### src/rtl/vga_pkg.sv
// Shared 640x480@60 raster constants, the RGB444 pixel type and the colour-bar helper.
package vga_pkg;

    localparam int unsigned CNT_W = 10;

    localparam int unsigned VGA_H_VISIBLE = 640;
    localparam int unsigned VGA_H_FRONT   = 16;
    localparam int unsigned VGA_H_SYNC    = 96;
    localparam int unsigned VGA_H_BACK    = 48;
    localparam int unsigned VGA_V_VISIBLE = 480;
    localparam int unsigned VGA_V_FRONT   = 10;
    localparam int unsigned VGA_V_SYNC    = 2;
    localparam int unsigned VGA_V_BACK    = 33;

    localparam int unsigned VGA_H_TOT = VGA_H_VISIBLE + VGA_H_FRONT + VGA_H_SYNC + VGA_H_BACK;
    localparam int unsigned VGA_V_TOT = VGA_V_VISIBLE + VGA_V_FRONT + VGA_V_SYNC + VGA_V_BACK;

    localparam int unsigned BAR_W = 80;

    typedef struct packed {
        logic [3:0] r;
        logic [3:0] g;
        logic [3:0] b;
    } rgb444_t;

    // Bars left to right: white, yellow, cyan, green, magenta, red, blue, black.
    function automatic rgb444_t bar_colour(input logic [2:0] idx);
        logic [2:0] on;
        case (idx)
            3'd0:    on = 3'b111;
            3'd1:    on = 3'b110;
            3'd2:    on = 3'b011;
            3'd3:    on = 3'b010;
            3'd4:    on = 3'b101;
            3'd5:    on = 3'b100;
            3'd6:    on = 3'b001;
            default: on = 3'b000;
        endcase
        return '{r: {4{on[2]}}, g: {4{on[1]}}, b: {4{on[0]}}};
    endfunction

endpackage

### src/rtl/vga_axis_counter.sv
// Wrapping raster counter for one axis, with terminal-count, visible and sync-window flags.
module vga_axis_counter
    import vga_pkg::*;
#(
    parameter int unsigned TOTAL      = VGA_H_TOT,
    parameter int unsigned VISIBLE    = VGA_H_VISIBLE,
    parameter int unsigned SYNC_START = VGA_H_VISIBLE + VGA_H_FRONT,
    parameter int unsigned SYNC_END   = VGA_H_VISIBLE + VGA_H_FRONT + VGA_H_SYNC
) (
    input  logic             clk,
    input  logic             rst,
    input  logic             en,
    output logic [CNT_W-1:0] count,
    output logic             wrap_c,
    output logic             visible_c,
    output logic             sync_c
);

    assign wrap_c    = (count == CNT_W'(TOTAL - 1));
    assign visible_c = (count < CNT_W'(VISIBLE));
    assign sync_c    = (count >= CNT_W'(SYNC_START)) && (count < CNT_W'(SYNC_END));

    always_ff @(posedge clk or posedge rst) begin
        if (rst) begin
            count <= '0;
        end else if (en) begin
            count <= wrap_c ? '0 : count + CNT_W'(1);
        end
    end

endmodule

### src/rtl/vga_timing_gen.sv
// VGA raster timing plus the registered colour/sync stage toward the DAC.
// Optional colour-bar source enabled by defining VGA_TEST_PATTERN_EN.
module vga_timing_gen
    import vga_pkg::*;
#(
    parameter int unsigned H_VISIBLE       = VGA_H_VISIBLE,
    parameter int unsigned H_FRONT         = VGA_H_FRONT,
    parameter int unsigned H_SYNC          = VGA_H_SYNC,
    parameter int unsigned H_BACK          = VGA_H_BACK,
    parameter int unsigned V_VISIBLE       = VGA_V_VISIBLE,
    parameter int unsigned V_FRONT         = VGA_V_FRONT,
    parameter int unsigned V_SYNC          = VGA_V_SYNC,
    parameter int unsigned V_BACK          = VGA_V_BACK,
    parameter bit          SYNC_ACTIVE_LOW = 1'b1
) (
    input  logic        clk,
    input  logic        rst,
    input  logic        pix_en,
    input  logic [3:0]  rgb_in_r,
    input  logic [3:0]  rgb_in_g,
    input  logic [3:0]  rgb_in_b,
    input  logic        test_sel,
    output logic [31:0] row,
    output logic [31:0] col,
    output logic        hsync,
    output logic        vsync,
    output logic [3:0]  vga_r,
    output logic [3:0]  vga_g,
    output logic [3:0]  vga_b,
    output logic        active,
    output logic        frame_start
);

    localparam int unsigned H_TOT = H_VISIBLE + H_FRONT + H_SYNC + H_BACK;
    localparam int unsigned V_TOT = V_VISIBLE + V_FRONT + V_SYNC + V_BACK;

    logic [CNT_W-1:0] h_count;
    logic [CNT_W-1:0] v_count;
    logic             h_wrap_c;
    logic             h_vis_c;
    logic             h_sync_c;
    logic             v_vis_c;
    logic             v_sync_c;
    logic             v_en_c;
    logic             v_wrap_unused;
    logic             vis_c;
    rgb444_t          src_c;
    rgb444_t          pix_q;

    assign v_en_c = pix_en && h_wrap_c;

    vga_axis_counter #(
        .TOTAL      (H_TOT),
        .VISIBLE    (H_VISIBLE),
        .SYNC_START (H_VISIBLE + H_FRONT),
        .SYNC_END   (H_VISIBLE + H_FRONT + H_SYNC)
    ) u_h_axis (
        .clk       (clk),
        .rst       (rst),
        .en        (pix_en),
        .count     (h_count),
        .wrap_c    (h_wrap_c),
        .visible_c (h_vis_c),
        .sync_c    (h_sync_c)
    );

    vga_axis_counter #(
        .TOTAL      (V_TOT),
        .VISIBLE    (V_VISIBLE),
        .SYNC_START (V_VISIBLE + V_FRONT),
        .SYNC_END   (V_VISIBLE + V_FRONT + V_SYNC)
    ) u_v_axis (
        .clk       (clk),
        .rst       (rst),
        .en        (v_en_c),
        .count     (v_count),
        .wrap_c    (v_wrap_unused),
        .visible_c (v_vis_c),
        .sync_c    (v_sync_c)
    );

    assign vis_c = h_vis_c && v_vis_c;
    assign row   = 32'(v_count);
    assign col   = 32'(h_count);

    // Pixel source for the current position: renderer colour, or bars when selected.
    always_comb begin
        src_c = '{r: rgb_in_r, g: rgb_in_g, b: rgb_in_b};
`ifdef VGA_TEST_PATTERN_EN
        if (test_sel) begin
            src_c = bar_colour(3'(h_count / CNT_W'(BAR_W)));
        end
`endif
    end

`ifndef VGA_TEST_PATTERN_EN
    logic test_sel_unused;
    assign test_sel_unused = test_sel;
`endif

    // Output stage captures the position the counters held on the tick, so it lags row/col by one tick.
    always_ff @(posedge clk or posedge rst) begin
        if (rst) begin
            hsync       <= SYNC_ACTIVE_LOW;
            vsync       <= SYNC_ACTIVE_LOW;
            pix_q       <= '0;
            active      <= 1'b0;
            frame_start <= 1'b0;
        end else begin
            frame_start <= pix_en && (h_count == '0) && (v_count == '0);
            if (pix_en) begin
                active <= vis_c;
                pix_q  <= vis_c ? src_c : '0;
                hsync  <= h_sync_c ^ SYNC_ACTIVE_LOW;
                vsync  <= v_sync_c ^ SYNC_ACTIVE_LOW;
            end
        end
    end

    assign vga_r = pix_q.r;
    assign vga_g = pix_q.g;
    assign vga_b = pix_q.b;

endmodule

### config.mk
export PLATFORM = ihp-sg13g2
export DESIGN_NAME = vga_timing_gen
export DESIGN_NICKNAME = d
export VERILOG_FILES = /design/src/rtl/vga_pkg.sv /design/src/rtl/vga_axis_counter.sv /design/src/rtl/vga_timing_gen.sv
export SDC_FILE = /design/constraint.sdc
export NUM_CORES = 1
export LEC_CHECK = 0
export BUFFER_PORTS_ARGS = -buffer_cell sg13g2_buf_1
export CORE_UTILIZATION = 43
export CTS_CLUSTER_DIAMETER = 30
export DETAILED_ROUTE_END_ITERATION = 10
export GPL_ROUTABILITY_DRIVEN = 0
export PLACE_DENSITY = 0.77
export SLEW_MARGIN = 20
export SYNTH_ARGS = -nofsm -noshare
export SYNTH_HDL_FRONTEND = slang
export SYNTH_SLANG_ARGS = --single-unit
### constraint.sdc
create_clock -name clk -period 1.24 [get_ports clk]
set_clock_uncertainty 0.15 [all_clocks]
set_input_delay 0.248 -clock clk [delete_from_list [all_inputs] [get_ports clk]]
set_output_delay 0.248 -clock clk [all_outputs]
set_load 0.005 [all_outputs]
Word level (Yosys, flattened, before mapping)
Cells that the tools add are included.
{ "totals": {"register_bits": 36, "out_inout_bits": 80} }
{ "classes": {"n_eq_ne": 2, "n_addsub": 2, "n_mux": 3, "n_reduce_logical": 8, "bitwise_logic": 2, "magnitude_cmp": 6} }
{ "op_table": {"columns": ["cell", "count"], "rows": [
  ["adder 10 x 1 -> 10 bit (second input constant)", 2],
  ["equality test 10 bit (second input constant)", 2],
  ["logical NOT 10 bit", 2],
  ["< comparator 10 bit (second input constant)", 2],
  ["< comparator 10 x 9 -> 1 bit (second input constant)", 2],
  ["two-way mux 10 bit", 2],
  ["two-way mux 12 bit", 1],
  [">= comparator 10 bit (second input constant)", 1],
  [">= comparator 10 x 9 -> 1 bit (second input constant)", 1],
  ["logical AND 1 bit", 6],
  ["inverter 1 bit", 2]
]} }

Longest topological paths before layout
Gate-level depths: netlist of run 1.
{ "logic_depth": {"word_depth": 3, "depth_mapped": 7} }

Hierarchy
Synthesis of run 1 repeated with hierarchy kept, for this count alone.
{ "unflattened": {"cells_unflattened": 210, "hier_area_um2": 3394.3} }
{ "modules_own_cells": {"columns": ["module", "area_each_um2", "seq_area_each_um2", "n_inst", "cells_per_inst"], "rows": [
  ["vga_timing_gen", 1550.9, 783.8, 1, 107],
  ["vga_axis_counter at u_h_axis", 925.3, 489.9, 1, 53],
  ["vga_axis_counter at u_v_axis", 918.1, 489.9, 1, 50]
]} }

Least setup slack after synthesis of run 1
Ideal clock, no wire load.
{ "synth_path": {"path_type": "input to register", "start": "in pix_en", "end": "reg u_v_axis.count[6]", "setup_slack_ns": 0.017, "path_stages": 6, "t_arrival_ns": 0.948, "cell_sequence": "buf_8 -> and4_1 -> buf_4 -> nand2_2 -> nor4_1 -> xor2_1"} }
{ "synth_between": {"elab_chain_len": 1} }
{ "synth_lines": {"columns": ["item", "line", "source"], "rows": [
  ["from (decl)", "vga_timing_gen.sv:18", "input logic pix_en,"],
  ["logical AND 1 bit", "vga_timing_gen.sv:50", "assign v_en_c = pix_en && h_wrap_c;"],
  ["to (signal assigned)", "vga_axis_counter.sv:27", "count <= wrap_c ? '0 : count + CNT_W'(1);"],
  ["to (decl)", "vga_axis_counter.sv:13", "output logic [CNT_W-1:0] count,"]
]} }
Every way passes these cells.
A chain may end at the register's enable or synchronous reset.

Worst setup path in the final report of run 1
{ "layout_path": {"start": "reg u_h_axis.count[6]", "end": "reg u_v_axis.count[7]"} }
{ "layout_between": {"elab_chain_len": 2} }
{ "layout_lines": {"columns": ["item", "line", "source"], "rows": [
  ["from (decl)", "vga_axis_counter.sv:13", null],
  ["from (signal assigned)", "vga_axis_counter.sv:27", null],
  ["equality test 10 bit", "vga_axis_counter.sv:19", "assign wrap_c = (count == CNT_W'(TOTAL - 1));"],
  ["logical AND 1 bit", "vga_timing_gen.sv:50", null]
]} }
Every way passes these cells.

==> impl_metrics.toml, run 1 <==
[power]
power.internal_uw = 2145
p_sw_frac = 0.2042
switching_power_uw = 550.4
clockPowerShare = 0.200
power_density_nw_per_um2 = 634.4
power_frac_comb = 0.146
seq_power_share = 0.653
vdd_ir_drop_max_uv = 7037
total_power_uw = 2696
leakagePower_uw = 0.2324

[floorplanning]
io_pins = 96
die_height_um = 124.0
fp.dieW_um = 124.0
std_cell_rows = 23
start_util = 0.4438
nWellTaps = 0
core-area_um2 = 7679
dieArea_um2 = 15380

[placed_design]
hpwlAfterDp_mm = 6.051
io_buffer_count = 50

[detailed_routing]
vias = 1587
wire_per_inst_um = 23.59
drt_iter0_markers = 74
vias_per_cell = 5.136
drcViolationCount = 0
drtAntennaViolNets = 0
drtPass1Iterations = 4
routed_wl_mm = 7.290

[global_route]
track_usage = 0.06545
grt_max_degree = 9
overflow = 0
grt_pass1_vias = 1630
antenna_found_initial = 0
grt_pass1_wl_mm = 11.07

[yosys]
yosys_most_used_dff = "dfrbpq_1"
synth.cell_area_um2 = 3407
seq_area_frac_synth = 0.5176
yosys.cell_types.count = 30
synth_seq_cells = 36
syn_inst = 216
ys_warn_count = 1
avgSynthCellArea_um2 = 15.78

[critical_path]
path_max_fanout = 8
cp_num_buf_inv = 1
required_ns = 1.19
cp_top_family = "simple AND/OR/NAND/NOR gates"
max_stage_delay_ns = 0.23
critical_path_class = "register to register"
cp-start-kind = "register"
cp_cell_sequence = "nor2_1, nand4_1, buf_2, nor4_1, xor2_1"
worst_ep_arrival_time_ns = 1.15
worst_setup_path_end_kind = "register"
slowest_stage = "dfrbpq_1"

[layout]
syn_to_final_growth_pct = 24.71
layout.cells.most_common = "buf_1"
drive_gt1_frac = 0.07767
final_cell_mix = "buf_1, tielo, dfrbpq_1"
final_nets = 323
diodes = 0

[sta]
fmax_mhz = 836.9
hold_violations = 0
rsz0062_at_grt = "true"
setup_violations = 0
slew-limit-headroom = 0.8856
period_share = 0.9636
fin_crit_ns = 1.195
tightest_slew_ns = 0.2869
drv_fanout = 0
maxSlewViolCount = 0
fin_tns_setup_ns = 0

[clock_tree]
ctsLongestPathBuffers = 2
clk_pin_slew_ns = 0.04
insertion_delay_ns = 0.22
htreeDepth = 3
root_buffer = "buf_4"
clock_sinks = 36
cts_tree = "done"
cts_buffers = 9
hold_buffers = 0

[min_path]
min_path_type = "input port to register"

[run]
maxCapViolCount = 0

[run_status]
status = "completed"
worst min-delay path, stage by stage:
cell	delay (ns)
buf_1	0.05
a22oi_1	0.06
inv_1	0.03
registers in the layout (all words and copies together), names as in the netlist, 4 cells and up:
| signal | count |
|---|---|
| u_h_axis.count | 10 |
| vga_g | 4 |
| vga_b | 4 |
| vga_r | 4 |
| u_v_axis.count | 10 |
power groups by stage:
| stage | Sequential (µW) | Clock (µW) | Combinational (µW) |
|---|---|---|---|
| 3_3_place_gp | 1770 | 0 | 375 |
| 4_1_cts | 1760 | 558 | 386 |
| 6_report | 1760 | 540 | 395 |
| 5_1_grt | 1770 | 609 | 441 |
| 3_5_place_dp | 1780 | 0 | 382 |
| 2_1_floorplan | 1790 | 0 | 215 |
metal layers:
| layer | part of all wire | routed length [µm] | GRT usage |
|---|---|---|---|
| Metal4 | 0.024 | 173 | 0.002142 |
| Metal5 | 0 | 0 | 0 |
| Metal3 | 0.45 | 3311 | 0.1050 |
| Metal2 | 0.52 | 3805 | 0.1622 |
logic make-up after synthesis:
logic type                after synthesis  share of synthesized area
buffers and inverters                  76                     0.1582
AOI/OAI and AO/OA                      29                    0.08773
xor gates and xnor gates               14                    0.05965
other                                   1                   0.002130
muxes                                   1                   0.005326
DFF                                    36                     0.5176
and+or+nand+nor                        59                     0.1694
synth_stat cells, types with 3 or more instances:
master	number	share of area
buf_1	47	0.10
dfrbpq_1	36	0.52
inv_1	23	0.037
a22oi_1	13	0.041
nand3_1	10	0.027
nand2_1	9	0.019
o21ai_1	9	0.024
xnor2_1	9	0.038
nand4_1	8	0.026
nor4_1	8	0.026
nor3_1	6	0.016
and2_1	5	0.013
xor2_1	5	0.021
a21oi_1	4	0.011
buf_2	3	0.0080
nor2_1	3	0.0064
or4_1	3	0.013
metrics by stage:
step / utilization / cells / area, µm² / setup slack [ns] / hold WS [ns]
2_1_floorplan: - / 259 / 3720 / 0.008881 / 0.1302
3_3_place_gp: 0.5279 / 295 / 4053 / -0.01019 / 0.1410
3_5_place_dp: 0.5279 / 295 / 4053 / -0.03774 / 0.1433
4_1_cts: 0.5477 / 308 / 4206 / 0.04337 / 0.04463
5_1_grt: 0.5534 / 309 / 4249 / -0.01581 / 0.05216
6_report: 0.5534 / 309 / 4249 / 0.04514 / 0.05861
worst paths after layout:
kind,startpoint,end,slack (ns),cells past startpoint
max in group asynchronous,rst,vga_g[1]$_DFFE_PP0P_,0.47,3
worst max-delay path,u_h_axis.count[6]$_DFFE_PP0P_,u_v_axis.count[7]$_DFFE_PP0P_,0.05,5
worst min register to register,vsync$_DFFE_PP1P_,vsync$_DFFE_PP1P_,0.15,2
min in group asynchronous,rst,u_h_axis.count[9]$_DFFE_PP0P_,0.32,2
worst max register to register,u_h_axis.count[6]$_DFFE_PP0P_,u_v_axis.count[7]$_DFFE_PP0P_,0.05,5
worst min-delay path,rgb_in_r[3],vga_r[3]$_DFFE_PP0P_,0.06,3
cell type report:
class	count	area, µm²
fill	428	3429
multi-input combinational	103	1127
clock inverter	4	21.77
inverter	24	132.5
tie	44	319.3
timing repair buffer	89	754.8
clock buffer	9	130.6
sequential	36	1764
timing repair:
item	in CTS	in global routing
endpoints found under the setup margin	0	5
gates resized for setup	0	3
setup buffers	0	1
(Power assumes the default switching activity.)
==> inputs of run 2 (changes only) <==
Settings changed: REMOVE_ABC_BUFFERS set to 1.
==> run 2 against run 1 <==
  * Critical path depth stayed put
  * Total power is 0.37% lower
  * Global-route usage stayed put
  * Count of clock-buffer cells in the layout stayed put
  * Fmax is 2.9% lower
  * Sequential cell count stayed put
  * Utilization is 0.92 points lower
  * Largest cell class unchanged
  * Highest routed layer unchanged
==> impl_metrics.toml, run 2 (synthesis results as in run 1) <==
[critical_path]
r2r-end = "u_v_axis.count[7]$_DFFE_PP0P_"
slowest_stage = "dfrbpq_1"
path_max_fanout = 8
r2r_cells = 5
cp-start-kind = "register"
critical_path_class = "register to register"
ff2ff_setup_slack_ns = 0.009
r2r_start = "u_h_axis.count[7]$_DFFE_PP0P_"
cp_cell_sequence = "nor2_1, nand4_1, buf_2, nor4_1, xor2_1"
worst_ep_arrival_time_ns = 1.18
worst_setup_path_end_kind = "register"
max_stage_delay_ns = 0.22
critPathLaunch = "u_h_axis.count[7]$_DFFE_PP0P_"
required_ns = 1.19

[detailed_routing]
drt_iter0_markers = 95
wire_per_inst_um = 23.29
routed_wl_mm = 7.104
vias = 1592
drcViolationCount = 0
drtAntennaViolNets = 0
vias_per_cell = 5.220
drtPass1Iterations = 5

[global_route]
grt_pass1_vias = 1719
overflow = 0
track_usage = 0.06545
antenna_found_initial = 0
grt_max_degree = 9
grt_pass1_wl_mm = 11.14

[min_path]
worstHoldStart = "rgb_in_g[1]"
min_path_type = "input port to register"
min_path_cells = 3
hold_end = "vga_g[1]$_DFFE_PP0P_"

[floorplanning]
std_cell_rows = 23
start_util = 0.4438
fp.dieW_um = 124.0
dieArea_um2 = 15380
io_pins = 96
nWellTaps = 0
core-area_um2 = 7679
die_height_um = 124.0

[clock_tree]
root_buffer = "buf_4"
clock_sinks = 36
ctsLongestPathBuffers = 2
htreeDepth = 3
cts_setup_buffers = 0
cts_buffers = 9
cts_tree = "done"
clk_pin_slew_ns = 0.05
insertion_delay_ns = 0.22

[sta]
rsz0062_at_grt = "true"
setup_violations = 0
fin_crit_ns = 1.231
drv_fanout = 0
maxSlewViolCount = 0
period_share = 0.9926
slew-limit-headroom = 0.8786
tightest_slew_ns = 0.3044
fmax_mhz = 812.4
hold_violations = 0

[power]
leakagePower_uw = 0.2314
switching_power_uw = 543.8
seq_power_share = 0.654
power.internal_uw = 2142
power_density_nw_per_um2 = 642.7
clockPowerShare = 0.204
power_frac_comb = 0.143
total_power_uw = 2686
p_sw_frac = 0.2025
vdd_ir_drop_max_uv = 5390

[placed_design]
io_buffer_count = 50
hpwlAfterDp_mm = 5.759
dp_cells = 292

[layout]
diodes = 0
final_cell_count_no_fill = 305
largestRegisters = "u_h_axis.count x10, u_v_axis.count x10"
final_nets = 319
final_cell_mix = "buf_1, tielo, dfrbpq_1"
layout.cells.most_common = "buf_1"
drive_gt1_frac = 0.07541
syn_to_final_growth_pct = 22.63

[run]
maxCapViolCount = 0

[run_status]
status = "completed"
run 2: routing by layer:
metal,up-vias,part of all wire,track usage,wire (µm)
Metal5,-,0,0,0
Metal4,0,0.018,0.0009180,131
Metal3,24,0.49,0.1121,3461
Metal2,716,0.49,0.1539,3511
Metal1,852,-,-,-
run 2: critical path, delay by kind of cell, from the launching register on:
| family | cells | cell delay, ns |
|---|---|---|
| buffers and inverters | 1 | 0.15 |
| flip-flops | 1 | 0.22 |
| AND/OR/NAND/NOR | 3 | 0.45 |
| XOR/XNOR | 1 | 0.14 |
run 2: worst max path at each step:
stage | end | depth (start not counted)
3_5_place_dp | vga_r[3]$_DFFE_PP0P_ | 7
6_report | u_v_axis.count[7]$_DFFE_PP0P_ | 5
3_3_place_gp | vga_b[3]$_DFFE_PP0P_ | 7
2_1_floorplan | active$_DFFE_PP0P_ | 1
5_1_grt | u_v_axis.count[7]$_DFFE_PP0P_ | 5
4_1_cts | u_v_axis.count[6]$_DFFE_PP0P_ | 5
run 2: power groups by stage:
stage | registers [µW] | logic [µW] | clock network, µW
3_5_place_dp | 1770 | 378 | 0
3_3_place_gp | 1770 | 375 | 0
5_1_grt | 1770 | 434 | 627
2_1_floorplan | 1810 | 151 | 0
6_report | 1760 | 384 | 547
4_1_cts | 1750 | 382 | 567
run 2: cell type report:
| cell class | count | area [µm²] |
|---|---|---|
| Clock inverter | 4 | 21.77 |
| Fill cell | 451 | 3500 |
| Inverter | 24 | 132.5 |
| Tie cell | 44 | 319.3 |
| Sequential cell | 36 | 1765 |
| Clock buffer | 9 | 130.6 |
| Multi-Input combinational cell | 103 | 1121 |
| Timing Repair Buffer | 85 | 687.7 |
run 2: metrics by stage:
stage               hold WS (ns)  cell area (µm²)  setup WS [ns]   TNS, ns  utilization
global route             0.04605             4179       -0.02374  -0.02374       0.5442
finish                   0.05784             4179       0.009123         0       0.5442
detailed placement        0.1493             4001       -0.02656   -0.1716       0.5210
global placement          0.1418             4001      -0.009266  -0.04151       0.5210
CTS                      0.04765             4153        0.01829         0       0.5409
floorplan                 0.1302             3313       0.008881         0            -
run 2: repair_timing:
item | in CTS | in global routing
endpoints found under the setup margin | 0 | 9
resized for setup | 0 | 4
hold buffers | 0 | 0
==> inputs of run 3 (changes only) <==
--- a/config.mk
+++ b/config.mk
@@ -7,4 +7,5 @@
 export LEC_CHECK = 0
 export BUFFER_PORTS_ARGS = -buffer_cell sg13g2_buf_1
+export CORE_ASPECT_RATIO = 1.4
 export CORE_UTILIZATION = 43
 export CTS_CLUSTER_DIAMETER = 30
==> constraint.sdc (replaced) <==
create_clock -name clk -period 1.24 [get_ports clk]
set_clock_uncertainty 0.15 [all_clocks]
set_input_delay 0.062 -clock clk [delete_from_list [all_inputs] [get_ports clk]]
set_output_delay 0.062 -clock clk [all_outputs]
set_load 0.005 [all_outputs]
==> run 3 against run 2 <==
  * Cell area is 4.9% higher
  * Wire length grew 5.5%
  * Global-route usage increased by 0.26 points
  * Sequential share of layout area down 2.0 points
  * Critical path type unchanged
==> impl_metrics.toml, run 3 (synthesis results as in run 1) <==
[run_status]
status = "completed"

[detailed_routing]
vias_per_cell = 5.264
routed_wl_mm = 7.496
drtAntennaViolNets = 0
drtPass1Iterations = 4
wl_metal4_um = 315
drcViolationCount = 0
routed.top_layer = "Metal4"
drt_iter0_markers = 74
wl_metal3_mm = 3.230
wire_per_inst_um = 23.57
vias = 1674
metal2_length_mm = 3.950

[sta]
period_share = 0.9500
maxSlewViolCount = 0
tightest_slew_ns = 0.2699
fmax_mhz = 848.9
slew-limit-headroom = 0.8924
fin_crit_ns = 1.178
hold_violations = 0
drv_fanout = 0
setup_violations = 0

[critical_path]
worst_setup_path_end_kind = "register"
max_stage_delay_ns = 0.23
cp_top_family = "simple AND/OR/NAND/NOR gates"
worst_ep_arrival_time_ns = 1.12
critical_path_class = "register to register"
cp_cell_sequence = "nand4_1, buf_1, or4_1, a22oi_1"
slowest_stage = "dfrbpq_1"
cp-start-kind = "register"
cp_num_buf_inv = 1
path_max_fanout = 5
required_ns = 1.18

[global_route]
grt_pass1_wl_mm = 11.48
grt_pass1_vias = 1655
grt_max_degree = 9
antenna_found_initial = 0
track_usage = 0.06808
overflow = 0

[clock_tree]
clock_sinks = 36
cts_buffers = 9
clk_pin_slew_ns = 0.04
htreeDepth = 3
root_buffer = "buf_4"
cts_tree = "done"
insertion_delay_ns = 0.23
ctsLongestPathBuffers = 2
cts_setup_buffers = 0

[placed_design]
dp_cells = 292
hpwlAfterDp_mm = 5.907
io_buffer_count = 50

[layout]
final_cell_count_no_fill = 318
largestRegisters = "u_h_axis.count x10, u_v_axis.count x10"
final_nets = 332
syn_to_final_growth_pct = 28.59
diodes = 0
final_cell_mix = "buf_1, tielo, dfrbpq_1"
post-route-util = 0.5734
layout.cells.most_common = "buf_1"
drive_gt1_frac = 0.07233

[floorplanning]
std_cell_rows = 27
start_util = 0.4459
fp.dieW_um = 110.2
die_height_um = 140.3
dieArea_um2 = 15470
io_pins = 96
nWellTaps = 0
core-area_um2 = 7642

[min_path]
min_path_type = "input port to register"

[power]
power_density_nw_per_um2 = 618.2
vdd_ir_drop_max_uv = 4165
total_power_uw = 2709
leakagePower_uw = 0.2298

[run]
maxCapViolCount = 0
==> run 3: worst reg2reg max path, stage by stage (launching register included) <==
cell      delay (ns)
dfrbpq_1        0.23
nand4_1         0.21
buf_1           0.14
or4_1           0.22
a22oi_1         0.09
==> run 3: per-layer routing <==
| layer | track usage | vias up |
|---|---|---|
| Metal3 | 0.09787 | 52 |
| Metal1 | - | 876 |
| Metal2 | 0.1847 | 746 |
| Metal5 | 0 | - |
| Metal4 | 0.001565 | 0 |
==> run 3: cell type report <==
| cell class | instances | area [µm²] |
|---|---|---|
| flip-flops and latches | 36 | 1765 |
| clock buffers | 9 | 130.6 |
| clock inverters | 4 | 21.77 |
| repair buffers | 98 | 901.8 |
| multi-input cells | 103 | 1109 |
| inverters | 24 | 134.3 |
| fillers | 400 | 3260 |
| tie cells | 44 | 319.3 |
==> run 3: report_power, final <==
| part | internal, µW | switching (µW) |
|---|---|---|
| Sequential | 1700 | 48.4 |
| Clock | 275 | 272 |
| Combinational | 187 | 224 |
| Total | 2160 | 544 |
==> run 3: metrics by stage <==
| stage | hold WS, ns | TNS, ns | worst slack [ns] | area, µm² |
|---|---|---|---|---|
| 2_1_floorplan | -0.009439 | 0 | 0.02587 | 3313 |
| 3_3_place_gp | 0.09370 | 0 | 0.1077 | 4003 |
| 3_5_place_dp | 0.09131 | 0 | 0.08736 | 4003 |
| 4_1_cts | 0.06309 | 0 | 0.007483 | 4367 |
| 5_1_grt | 0.08516 | -0.001051 | -0.001051 | 4382 |
| 6_report | 0.06339 | 0 | 0.06200 | 4382 |
==> run 3: worst paths after layout <==
kind | from | cells past startpoint | slack [ns] | to
min | pix_en | 4 | 0.06 | u_h_axis.count[3]$_DFFE_PP0P_
max | u_v_axis.count[7]$_DFFE_PP0P_ | 4 | 0.06 | u_v_axis.count[9]$_DFFE_PP0P_
max in group asynchronous | rst | 4 | 0.62 | vga_r[0]$_DFFE_PP0P_
min reg2reg | u_v_axis.count[8]$_DFFE_PP0P_ | 1 | 0.16 | u_v_axis.count[8]$_DFFE_PP0P_
max reg2reg | u_v_axis.count[7]$_DFFE_PP0P_ | 4 | 0.06 | u_v_axis.count[9]$_DFFE_PP0P_
min in group asynchronous | rst | 2 | 0.09 | u_v_axis.count[6]$_DFFE_PP0P_
==> run 3: timing repair <==
action,in CTS,in global routing
setup endpoints to repair,0,9
endpoints found under the hold margin,14,0
resized for setup,0,3
hold buffers,13,0
